--- config.mk ---
export PLATFORM = asap7
export DESIGN_NAME = matrix_seq
export DESIGN_NICKNAME = d
export VERILOG_FILES = /design/src/rtl/matrix_pkg.sv /design/src/rtl/matrix_shift.sv /design/src/rtl/matrix_seq.sv
export SDC_FILE = /design/constraint.sdc
export NUM_CORES = 1
export LEC_CHECK = 0
export ABC_AREA = 1
export BUFFER_PORTS_ARGS = -buffer_cell BUFx4_ASAP7_75t_R
export CAP_MARGIN = 20
export CORE_ASPECT_RATIO = 1.1
export CORE_MARGIN = 3
export CORE_UTILIZATION = 28
export CORNER = WC
export DETAILED_ROUTE_END_ITERATION = 7
export GPL_TIMING_DRIVEN = 0
export HOLD_SLACK_MARGIN = 15.0
export PLACE_DENSITY = 0.47
export SETUP_SLACK_MARGIN = 5.0
export SLEW_MARGIN = 20
export SYNTH_ARGS = -nofsm -noshare
export SYNTH_HDL_FRONTEND = slang
export SYNTH_HIERARCHICAL = 1
export SYNTH_MINIMUM_KEEP_SIZE = 0
export SYNTH_SLANG_ARGS = --single-unit
--- constraint.sdc ---
# times in ps, capacitances in fF
create_clock -name clk_9m -period 600 [get_ports clk_9m]
set_input_delay 120 -clock clk_9m [delete_from_list [all_inputs] [get_ports clk_9m]]
set_output_delay 120 -clock clk_9m [all_outputs]
set_load 3 [all_outputs]
--- src/rtl/matrix_pkg.sv ---
// Shared register addresses, word type and sequencer states for the LED matrix driver.
package matrix_pkg;

  localparam logic [3:0] REG_DIGIT0    = 4'h1;
  localparam logic [3:0] REG_DECODE    = 4'h9;
  localparam logic [3:0] REG_INTENSITY = 4'hA;
  localparam logic [3:0] REG_SCANLIMIT = 4'hB;
  localparam logic [3:0] REG_SHUTDOWN  = 4'hC;
  localparam logic [3:0] REG_TEST      = 4'hF;

  typedef logic [15:0] mword_t;

  typedef enum logic [2:0] {
    ST_INIT,
    ST_IDLE,
    ST_INTENS,
    ST_FRAME,
    ST_WAIT_WORD
  } seq_state_t;

  function automatic mword_t mk_word(input logic [3:0] addr, input logic [7:0] data);
    return {4'h0, addr, data};
  endfunction

endpackage

--- src/rtl/matrix_shift.sv ---
// 16-bit MSB-first serializer: cs low for 16 cycles, then GAP_CYCLES high before the next word.
module matrix_shift
  import matrix_pkg::*;
#(
  parameter int unsigned GAP_CYCLES = 2
) (
  input  logic   clk_9m,
  input  logic   pll_rst,
  input  logic   start,
  input  mword_t word,
  output logic   done,
  output logic   busy,
  output logic   cs,
  output logic   dout
);

  localparam int unsigned CW = $clog2(16 + GAP_CYCLES);

  logic [CW-1:0] cnt;
  logic [15:0]   shreg;
  logic          last;

  // done leads the final gap cycle by one so the sequencer can present the
  // next start exactly in that final cycle, keeping words back-to-back.
  assign last = busy && (cnt == CW'(15 + GAP_CYCLES));
  assign done = busy && (cnt == CW'(14 + GAP_CYCLES));

  always_ff @(posedge clk_9m) begin
    if (!pll_rst) begin
      cs    <= 1'b1;
      dout  <= 1'b0;
      busy  <= 1'b0;
      cnt   <= '0;
      shreg <= '0;
    end else if (start && (!busy || last)) begin
      cs    <= 1'b0;
      dout  <= word[15];
      shreg <= {word[14:0], 1'b0};
      busy  <= 1'b1;
      cnt   <= '0;
    end else if (busy) begin
      cnt <= cnt + 1'b1;
      if (cnt == CW'(15)) begin
        cs   <= 1'b1;
        dout <= 1'b0;
      end else if (cnt < CW'(15)) begin
        dout  <= shreg[15];
        shreg <= {shreg[14:0], 1'b0};
      end
      if (last) busy <= 1'b0;
    end
  end

endmodule

--- src/rtl/matrix_seq.sv ---
// LED matrix sequencer: power-up init, 8-row frame buffer, periodic refresh and intensity updates.
module matrix_seq
  import matrix_pkg::*;
#(
  parameter logic [3:0]  INTENSITY   = 4'h8,
  parameter logic [2:0]  SCAN_LIMIT  = 3'd7,
  parameter int unsigned REFRESH_DIV = 9000,
  parameter int unsigned GAP_CYCLES  = 2
) (
  input  logic       clk_9m,
  input  logic       pll_rst,
  input  logic       row_we,
  input  logic [2:0] row_addr,
  input  logic [7:0] row_data,
  input  logic       intensity_we,
  input  logic [3:0] intensity,
  output logic       busy,
  output logic       init_done,
  output logic       cs,
  output logic       dout
);

  localparam int unsigned TW = $clog2(REFRESH_DIV);
  localparam logic [TW-1:0] TIMER_LAST = TW'(REFRESH_DIV - 1);

  seq_state_t    state, state_nx, ret_state, ret_nx;
  logic [3:0]    step;
  logic          armed;
  logic [3:0]    intens_q;
  logic          int_pend, frame_pend;
  logic [TW-1:0] timer;
  logic          expire;
  logic [7:0]    fbuf [8];

  logic          start, shift_done;
  mword_t        word;
  logic          step_inc, step_clr, int_clr, frm_clr, done_set;
  logic [3:0]    digit_addr;

  matrix_shift #(.GAP_CYCLES(GAP_CYCLES)) u_shift (
    .clk_9m  (clk_9m),
    .pll_rst (pll_rst),
    .start   (start),
    .word    (word),
    .done    (shift_done),
    .busy    (busy),
    .cs      (cs),
    .dout    (dout)
  );

  assign expire = init_done && (timer == TIMER_LAST);

  always_ff @(posedge clk_9m) begin
    if (!pll_rst) begin
      for (int unsigned i = 0; i < 8; i++) fbuf[i] <= '0;
    end else if (row_we) begin
      fbuf[row_addr] <= row_data;
    end
  end

  always_ff @(posedge clk_9m) begin
    if (!pll_rst) begin
      state      <= ST_INIT;
      ret_state  <= ST_INIT;
      step       <= '0;
      armed      <= 1'b0;
      init_done  <= 1'b0;
      intens_q   <= INTENSITY;
      int_pend   <= 1'b0;
      frame_pend <= 1'b0;
      timer      <= '0;
    end else begin
      state     <= state_nx;
      ret_state <= ret_nx;
      armed     <= 1'b1;
      if (step_clr)      step <= '0;
      else if (step_inc) step <= step + 4'd1;
      if (done_set) init_done <= 1'b1;
      // A strobe coinciding with the issuing cycle keeps the flag: the word
      // just started carries the old value, so the new one still goes out.
      if (intensity_we) begin
        intens_q <= intensity;
        int_pend <= 1'b1;
      end else if (int_clr) begin
        int_pend <= 1'b0;
      end
      if (init_done) timer <= expire ? '0 : timer + 1'b1;
      if (expire)       frame_pend <= 1'b1;
      else if (frm_clr) frame_pend <= 1'b0;
    end
  end

  always_comb begin
    state_nx   = state;
    ret_nx     = ret_state;
    start      = 1'b0;
    word       = '0;
    step_inc   = 1'b0;
    step_clr   = 1'b0;
    int_clr    = 1'b0;
    frm_clr    = 1'b0;
    done_set   = 1'b0;
    digit_addr = REG_DIGIT0 + step;

    case (state)
      ST_INIT: begin
        if (step == 4'd6) begin
          state_nx = ST_IDLE;
          done_set = 1'b1;
        end else if (armed) begin
          start    = 1'b1;
          step_inc = 1'b1;
          ret_nx   = ST_INIT;
          state_nx = ST_WAIT_WORD;
          case (step)
            4'd0:    word = mk_word(REG_SHUTDOWN, 8'h00);
            4'd1:    word = mk_word(REG_TEST, 8'h00);
            4'd2:    word = mk_word(REG_DECODE, 8'h00);
            4'd3:    word = mk_word(REG_SCANLIMIT, {5'b0, SCAN_LIMIT});
            4'd4: begin
              word    = mk_word(REG_INTENSITY, {4'b0, intens_q});
              int_clr = 1'b1;
            end
            default: word = mk_word(REG_SHUTDOWN, 8'h01);
          endcase
        end
      end
      ST_INTENS: begin
        start    = 1'b1;
        word     = mk_word(REG_INTENSITY, {4'b0, intens_q});
        int_clr  = 1'b1;
        ret_nx   = ST_INTENS;
        state_nx = ST_WAIT_WORD;
      end
      ST_FRAME: begin
        start    = 1'b1;
        word     = mk_word(digit_addr, fbuf[step[2:0]]);
        step_inc = 1'b1;
        frm_clr  = (step == 4'd0);
        ret_nx   = ST_FRAME;
        state_nx = ST_WAIT_WORD;
      end
      ST_WAIT_WORD, ST_IDLE: begin
        if (state == ST_IDLE || shift_done) begin
          if (state == ST_WAIT_WORD && ret_state == ST_INIT) begin
            state_nx = ST_INIT;
          end else if (state == ST_WAIT_WORD && ret_state == ST_FRAME && step != 4'd8) begin
            state_nx = ST_FRAME;
          end else if (int_pend) begin
            state_nx = ST_INTENS;
          end else if (frame_pend) begin
            state_nx = ST_FRAME;
            step_clr = 1'b1;
          end else begin
            state_nx = ST_IDLE;
          end
        end
      end
      default: state_nx = ST_INIT;
    endcase
  end

endmodule

==> flow_summary_export.csv, run 1 <==
group,metric,value,unit
routing,drt_first_iter_violations,53,
setup_path,critical-path-max-stage-delay,103,ps
pwr,power_density_cells,7300,nW/µm²
clock_network,tritoncts,"built",
floorplanning,rows,73,
routing,detailroute.via_count,6237,
routing,detailedRoute.firstPassIterationCount,4,
sta,finalCriticalPeriod,547,ps
global_routing,gr_ovfl_total,0,
clock_network,postCtsSetupBuffers,0,
yosys,synth.top_cells.by_count,"DFFHQNx1_ASAP7_75t_R (121), NOR2x1_ASAP7_75t_R (93), INVx1_ASAP7_75t_R (86), AO21x1_ASAP7_75t_R (85), NAND2x1_ASAP7_75t_R (69)",
hold_path,hold_depth,2,
clock_network,clockBufferDepth,2,
clock_network,worst_skew_pair.late_latency,126,ps
clock_network,post_cts_resize_count,0,
global_routing,grt_start_max_net_pins,17,
place,detailedPlacementHpwl,1580,µm
global_routing,number_of_global_route_vias_before_repair,6016,
setup_path,path_buf_inv,5,
layout,area_growth_syn_to_layout,13.0,%
floorplanning,die_h,26.0,µm
yosys,synth_async_sr_flop_share,0,%
setup_path,critical_path.max_fanout,10,
setup_path,crit_path_top_delay_cell,"DFFHQNx1_ASAP7_75t_R",
global_routing,total_routing_resource_utilization_after_global_routing,4.08,%
sta,slew_viol_final,0,
place,gp_congestion,0.533,
routing,drt.antenna.violating_nets,0,
clock_network,clk_transition_reported_paths,24,ps
place,post_dp_cell_area,108,µm²
clock_network,clock_tree.root_cell,"BUFx4_ASAP7_75t_R",
floorplanning,chipWidth,24.1,µm
sta,final_setup_violation_count,0,
sta,pnr_worst_setup_slack,52.9,ps
sta,setup-tns-final,0,ps
flow_run,maxCapViolations,0,
layout,drive_gt1_share,19.8,%
yosys,syn-instance-count,784,
setup_path,cells_on_worst_reg2reg_path,11,
sta,rsz0062_at_grt,"false",
yosys,ys_top_cells_by_area,"DFFHQNx1_ASAP7_75t_R (35%), NOR2x1_ASAP7_75t_R (8.0%), NAND3x1_ASAP7_75t_R (7.9%), AO21x1_ASAP7_75t_R (7.3%), AOI21x1_ASAP7_75t_R (7.1%)",
sta,worst_clock_skew,8.68,ps
hold_path,min_from,"pll_rst",
yosys,synth_top_cell_by_area,"DFFHQNx1_ASAP7_75t_R",
setup_path,critPathTopFamily,"buffers and inverters",
setup_path,worstPathCellList,"INVx1 -> NOR2x1 -> NAND2x2 -> AOI21x1 -> INVx2 -> BUFx3 -> INVx1 -> BUFx3 -> OAI21x1 -> NAND2x1 -> AOI21x1",
clock_network,ctsHoldBuffers,1,
sta,max_freq,1830,MHz
clock_network,clock_sink_count,121,
layout,final_nets,848,
place,preCtsSetupSlack,56.2,ps
floorplanning,boundaryPins,23,
clock_network,cts_inserted_buffers,17,
floorplanning,core,357,µm²
clock_network,cts_max_level,4,
yosys,synthDominantCellAreaShare,34.8,%
sta,slew_at_the_pin_closest_to_its_max_slew_limit,125,ps
yosys,yosys_register_bits,121,
layout,count_of_placed_standard_cells_in_the_final_layout_fillers_left_out,988,
routing,routed_via_density,6.31,
yosys,area_of_the_mapped_netlist,101,µm²
floorplanning,start_util,28.4,%
global_routing,grt_first_pass_wirelength,3260,µm
yosys,synth.distinct_cells,38,
status,run_status,"finished clean",
setup_path,setup.worst_path.end_class,"flop",
routing,drc,0,
yosys,synth.most_common_cell,"DFFHQNx1_ASAP7_75t_R",
layout,utilization,32.1,%
setup_path,critical_path_arrival,645,ps
setup_path,critPathLaunch,"step[3]$_SDFFE_PP0P_",
setup_path,critPathKind,"flop to flop",
yosys,synth_seq_area_share,34.8,%
setup_path,cp-start-kind,"flop",
layout,n_antenna_cell,0,
hold_path,hold_path.class,"primary input to flop",
sta,maxSlewHeadroom,60.9,%
yosys,synth_area_per_cell,0.129,µm²
setup_path,timing.critical_path.depth,11,
setup_path,worst-endpoint-required,698,ps
place,dp_cells,955,
sta,period_share,91.2,%
floorplanning,die_area,626,µm²
routing,drt_total_wl,2050,µm
place,place.port_buffers,22,
pwr,power.leakage,1.34,µW
yosys,postSynth.topFlopCell,"DFFHQNx1_ASAP7_75t_R",
routing,detail_route.wl_per_cell,2.07,µm
setup_path,crit-reg2reg-launch,"step[3]$_SDFFE_PP0P_",
yosys,synth_warnings,33,
layout,post-route-cell-area,115,µm²
pwr,worst_ir_drop_vdd,0.00189,V
sta,timing_hold_violations_final,0,
==> flip-flops by register name, indices dropped and copies added, names as in the netlist, named ones only <==
name,flops
fbuf,64
u_shift/shreg,15
timer,14
u_shift/cnt,5
intens_q,4
step,4
state,3
ret_state,2
armed,1
frame_pend,1
init_done,1
int_pend,1
u_shift/busy,1
u_shift/cs,1
u_shift/dout,1
==> layout make-up <==
class | count | area (µm²)
multi-input combinational | 523 | 56.8
fill | 1661 | 242
tap | 146 | 4.26
buffer | 41 | 4.59
tie | 4 | 0.175
inverter | 98 | 4.56
clock inverter | 11 | 1.98
clock buffer | 21 | 4.52
sequential | 121 | 35.3
timing repair buffer | 23 | 2.32
==> final timing paths <==
kind | endpoint | slack (ps)
max | u_shift/shreg[5]$_SDFFE_PN0P_ | 53
min | armed$_DFF_P_ | 42
max reg2reg | u_shift/shreg[5]$_SDFFE_PN0P_ | 53
min reg2reg | fbuf[6][0]$_SDFFCE_PN0P_ | 79
==> kinds of logic after synthesis <==
logic type	Yosys count	synth area share, %
compound gates	241	26.3
xor+xnor	4	0.633
simple gates	278	29.1
flops	121	34.8
buf+inv	139	9.04
other cells	1	0.0432
==> metal layers <==
layer	routed length (µm)	vias to the layer above	global-route usage, %
M5	49	0	1.32
M6	0	0	0
M7	0	-	0
M4	79	36	1.22
M2	923	3420	9.28
M3	997	111	7.98
M1	-	2670	-
==> power breakdown <==
part / leakage [µW] / internal, µW / switching (µW)
Sequential: 0.316 / 232 / 13.3
Combinational: 0.913 / 138 / 225
Clock: 0.114 / 134 / 91.7
==> per-stage QoR <==
step,total power [µW],hold WS (ps)
6_report,835,41.6
5_1_grt,871,31.3
4_1_cts,845,36.3
3_5_place_dp,621,77.3
3_3_place_gp,621,77.7
2_1_floorplan,574,74.7
==> cell usage in the layout (no fill, tap or decap), types with 13 or more instances in the layout <==
master / instances
INVx1_ASAP7_75t_R: 86
AOI21x1_ASAP7_75t_R: 62
BUFx10_ASAP7_75t_R: 17
BUFx2_ASAP7_75t_R: 15
OAI21x1_ASAP7_75t_R: 43
BUFx4_ASAP7_75t_R: 23
AO21x1_ASAP7_75t_R: 85
OAI22x1_ASAP7_75t_R: 33
NAND2x2_ASAP7_75t_R: 13
NAND3x1_ASAP7_75t_R: 50
DFFHQNx1_ASAP7_75t_R: 121
NAND2x1_ASAP7_75t_R: 69
AND2x2_ASAP7_75t_R: 22
AND3x1_ASAP7_75t_R: 13
NOR2x1_ASAP7_75t_R: 93
No activity file was read; power rests on OpenSTA's default activity.
==> inputs of run 2 (changes only) <==
- CORE_UTILIZATION: 28 -> 30
- PLACE_DENSITY: 0.47 -> 0.49
- SYNTH_HIERARCHICAL: 1 -> unset
- SYNTH_MINIMUM_KEEP_SIZE: 0 -> unset
==> run 2 against run 1 <==
Net effect:
- count of clock-buffer cells in the layout fell by 4
- global-route usage rose by 0.15 points
- highest routed layer unchanged
- register-to-register slack improved by 61 ps
- sequential power fell by 17%
- synthesized cell count fell by 11%
==> flow_summary_export.csv, run 2 <==
group,metric,value,unit
yosys,syn-instance-count,695,
floorplanning,die_area,537,µm²
setup_path,critPathLaunch,"state[0]$_SDFFE_PN0P_",
floorplanning,boundaryPins,23,
setup_path,critical_path_arrival,584,ps
place,gp_congestion,0.548,
floorplanning,chipWidth,22.4,µm
global_routing,grt_first_pass_wirelength,2940,µm
floorplanning,die_h,24.0,µm
yosys,ys_top_cells_by_area,"DFFHQNx1_ASAP7_75t_R (40%), AO22x1_ASAP7_75t_R (9.9%), NOR2x1_ASAP7_75t_R (6.5%), OAI21x1_ASAP7_75t_R (5.8%), INVx1_ASAP7_75t_R (5.7%)",
clock_network,clk_transition_reported_paths,27,ps
sta,max_freq,2060,MHz
floorplanning,core,286,µm²
sta,final_setup_violation_count,0,
pwr,finalPower,499,µW
setup_path,path_common_cell,"AOI21x1_ASAP7_75t_R",
yosys,yosys.area_share.simple,18.5,%
clock_network,cts_inserted_buffers,17,
layout,largest_reg_flops,64,
layout,final_nets,756,
yosys,synth_area_per_cell,0.127,µm²
sta,slew_viol_final,0,
yosys,synth.top_cells.by_count,"DFFHQNx1_ASAP7_75t_R (121), INVx1_ASAP7_75t_R (115), AO22x1_ASAP7_75t_R (67), NOR2x1_ASAP7_75t_R (66), OA21x2_ASAP7_75t_R (48)",
setup_path,critical_path.max_fanout,10,
sta,maxSlewHeadroom,49.6,%
yosys,synth_warnings,1,
sta,period_share,81.1,%
global_routing,number_of_global_route_vias_before_repair,5684,
layout,count_of_placed_standard_cells_in_the_final_layout_fillers_left_out,880,
clock_network,post_cts_resize_count,0,
clock_network,tritoncts,"built",
sta,timing_hold_violations_final,0,
layout,largestRegisters,"fbuf: 64 flops, u_shift.shreg: 15 flops, timer: 14 flops",
global_routing,gr_ovfl_total,0,
setup_path,cp-start-kind,"flop",
place,place.port_buffers,22,
setup_path,critPathTopFamily,"simple AND/OR/NAND/NOR gates",
layout,area_growth_syn_to_layout,15.4,%
yosys,postSynth.topFlopCell,"DFFHQNx1_ASAP7_75t_R",
hold_path,min_from,"pll_rst",
hold_path,hold_path.class,"primary input to flop",
setup_path,crit-reg2reg-launch,"state[0]$_SDFFE_PN0P_",
setup_path,critical-path-max-stage-delay,117,ps
setup_path,worst-endpoint-required,698,ps
yosys,area_of_the_mapped_netlist,88.5,µm²
routing,routed_via_density,6.57,
layout,area_taken_by_flip_flops_and_latches,35.3,µm²
yosys,synthDominantCellAreaShare,39.9,%
yosys,synth.most_common_cell,"DFFHQNx1_ASAP7_75t_R",
layout,fillerInstances,1358,
setup_path,worstPathCellList,"INVx2 -> NOR3x1 -> AOI21x1 -> NOR2x2 -> BUFx6f -> NAND2x1 -> OAI21x1 -> AOI21x1",
clock_network,postCtsSetupBuffers,0,
global_routing,total_routing_resource_utilization_after_global_routing,4.23,%
layout,highest_count_cells_in_the_layout_ignoring_fill_and_taps,"DFFHQNx1_ASAP7_75t_R (121), INVx1_ASAP7_75t_R (115), AO22x1_ASAP7_75t_R (67), NOR2x1_ASAP7_75t_R (66), OA21x2_ASAP7_75t_R (48)",
pwr,worst_ir_drop_vdd,0.00170,V
clock_network,ctsHoldBuffers,1,
clock_network,clock_tree.root_cell,"BUFx4_ASAP7_75t_R",
routing,drt_first_iter_violations,126,
place,detailedPlacementHpwl,1420,µm
yosys,area_fraction_in_compound_gates_after_synthesis,31.4,%
routing,detail_route.wl_per_cell,2.09,µm
status,run_status,"finished clean",
yosys,synth_top_cell_by_area,"DFFHQNx1_ASAP7_75t_R",
layout,drive_gt1_share,23.5,%
setup_path,path_buf_inv,2,
sta,setup-tns-final,0,ps
setup_path,setup.worst_path.end_class,"flop",
clock_network,clock_sink_count,121,
yosys,synth_seq_area_share,39.9,%
clock_network,worst_skew_pair.late_latency,128,ps
clock_network,cts_max_level,4,
yosys,dominant_combinational_cell_family_by_area_after_synthesis,"compound AO/OA/AOI/OAI gates",
place,dp_cells,847,
setup_path,crit_path_top_delay_cell,"DFFHQNx1_ASAP7_75t_R",
global_routing,grt_start_max_net_pins,17,
pwr,power.leakage,1.18,µW
routing,drc,0,
yosys,synth.distinct_cells,30,
sta,hold_slack,34.3,ps
sta,worst_clock_skew,11.0,ps
sta,rsz0062_at_grt,"false",
sta,slew_at_the_pin_closest_to_its_max_slew_limit,161,ps
yosys,xor_and_xnor_fraction_of_the_mapped_netlist_area,1.27,%
floorplanning,rows,65,
routing,drt.antenna.violating_nets,0,
floorplanning,start_util,30.9,%
layout,most_frequent_standard_cell_in_the_layout_excluding_fill_and_tap_cells,"DFFHQNx1_ASAP7_75t_R",
sta,finalCriticalPeriod,486,ps
routing,detailedRoute.firstPassIterationCount,3,
setup_path,critPathKind,"flop to flop",
clock_network,clockBufferDepth,2,
routing,drt_total_wl,1840,µm
yosys,yosys_register_bits,121,
layout,register_with_the_most_flip_flops,"fbuf",
routing,detailroute.via_count,5781,
setup_path,timing.reg2reg.setup_slack,114,ps
layout,n_antenna_cell,0,
yosys,synth-adder-area-share,0,%
pwr,power_density_cells,4880,nW/µm²
yosys,synth_async_sr_flop_share,0,%
layout,multiInputGateArea,45.3,µm²
flow_run,maxCapViolations,0,
yosys,synth_nets,714,
run 2: changes by cell type in the layout (fill, tap and decap cells not counted), moves of 29 or more:
cell / delta
INVx1_ASAP7_75t_R: +29
OA21x2_ASAP7_75t_R: +37
NAND2x1_ASAP7_75t_R: -32
AO21x1_ASAP7_75t_R: -49
NAND3x1_ASAP7_75t_R: -45
AO22x1_ASAP7_75t_R: +67
AOI21x1_ASAP7_75t_R: -31
run 2: cell type report:
type	instances	area share, %
Multi-Input combinational cell	422	44.3
Sequential cell	121	34.6
Inverter	119	5.17
Clock inverter	15	4.07
Tap cell	130	3.71
Clock buffer	17	3.30
Buffer	33	2.60
Timing Repair Buffer	23	2.27
run 2: path summary, 6_finish.rpt:
| path | cells past startpoint | end |
|---|---|---|
| min reg2reg | 1 | timer[8]$_SDFFE_PN0P_ |
| max | 8 | u_shift.shreg[4]$_SDFFE_PN0P_ |
| min | 2 | armed$_DFF_P_ |
| max reg2reg | 8 | u_shift.shreg[4]$_SDFFE_PN0P_ |
run 2: cell families after synthesis:
group                     Yosys count
and+or+nand+nor                   174
buffers and inverters             152
DFF                               121
xor gates and xnor gates            7
AOI/OAI and AO/OA                 241
run 2: layer usage:
layer | vias up | track usage [%] | routed length [µm]
M1 | 2398 | - | -
M2 | 3210 | 9.57 | 805
M3 | 157 | 8.36 | 902
M4 | 16 | 1.46 | 102
M5 | 0 | 1.05 | 31
M6 | 0 | 0 | 0
M7 | - | 0 | 0
run 2: metrics by stage:
stage / cell area [µm²] / setup WS [ps] / util, %
2_1_floorplan: 88.5 / 172 / -
3_3_place_gp: 94.5 / 104 / 33.0
3_5_place_dp: 94.5 / 104 / 33.0
4_1_cts: 102 / 113 / 35.7
5_1_grt: 102 / 90.6 / 35.7
6_report: 102 / 114 / 35.7
run 2: report_power, final:
| group | leakage (µW) | switching [µW] | internal, µW |
|---|---|---|---|
| combinational | 0.757 | 44.0 | 34.2 |
| clock | 0.106 | 106 | 110 |
| sequential | 0.315 | 4.88 | 198 |
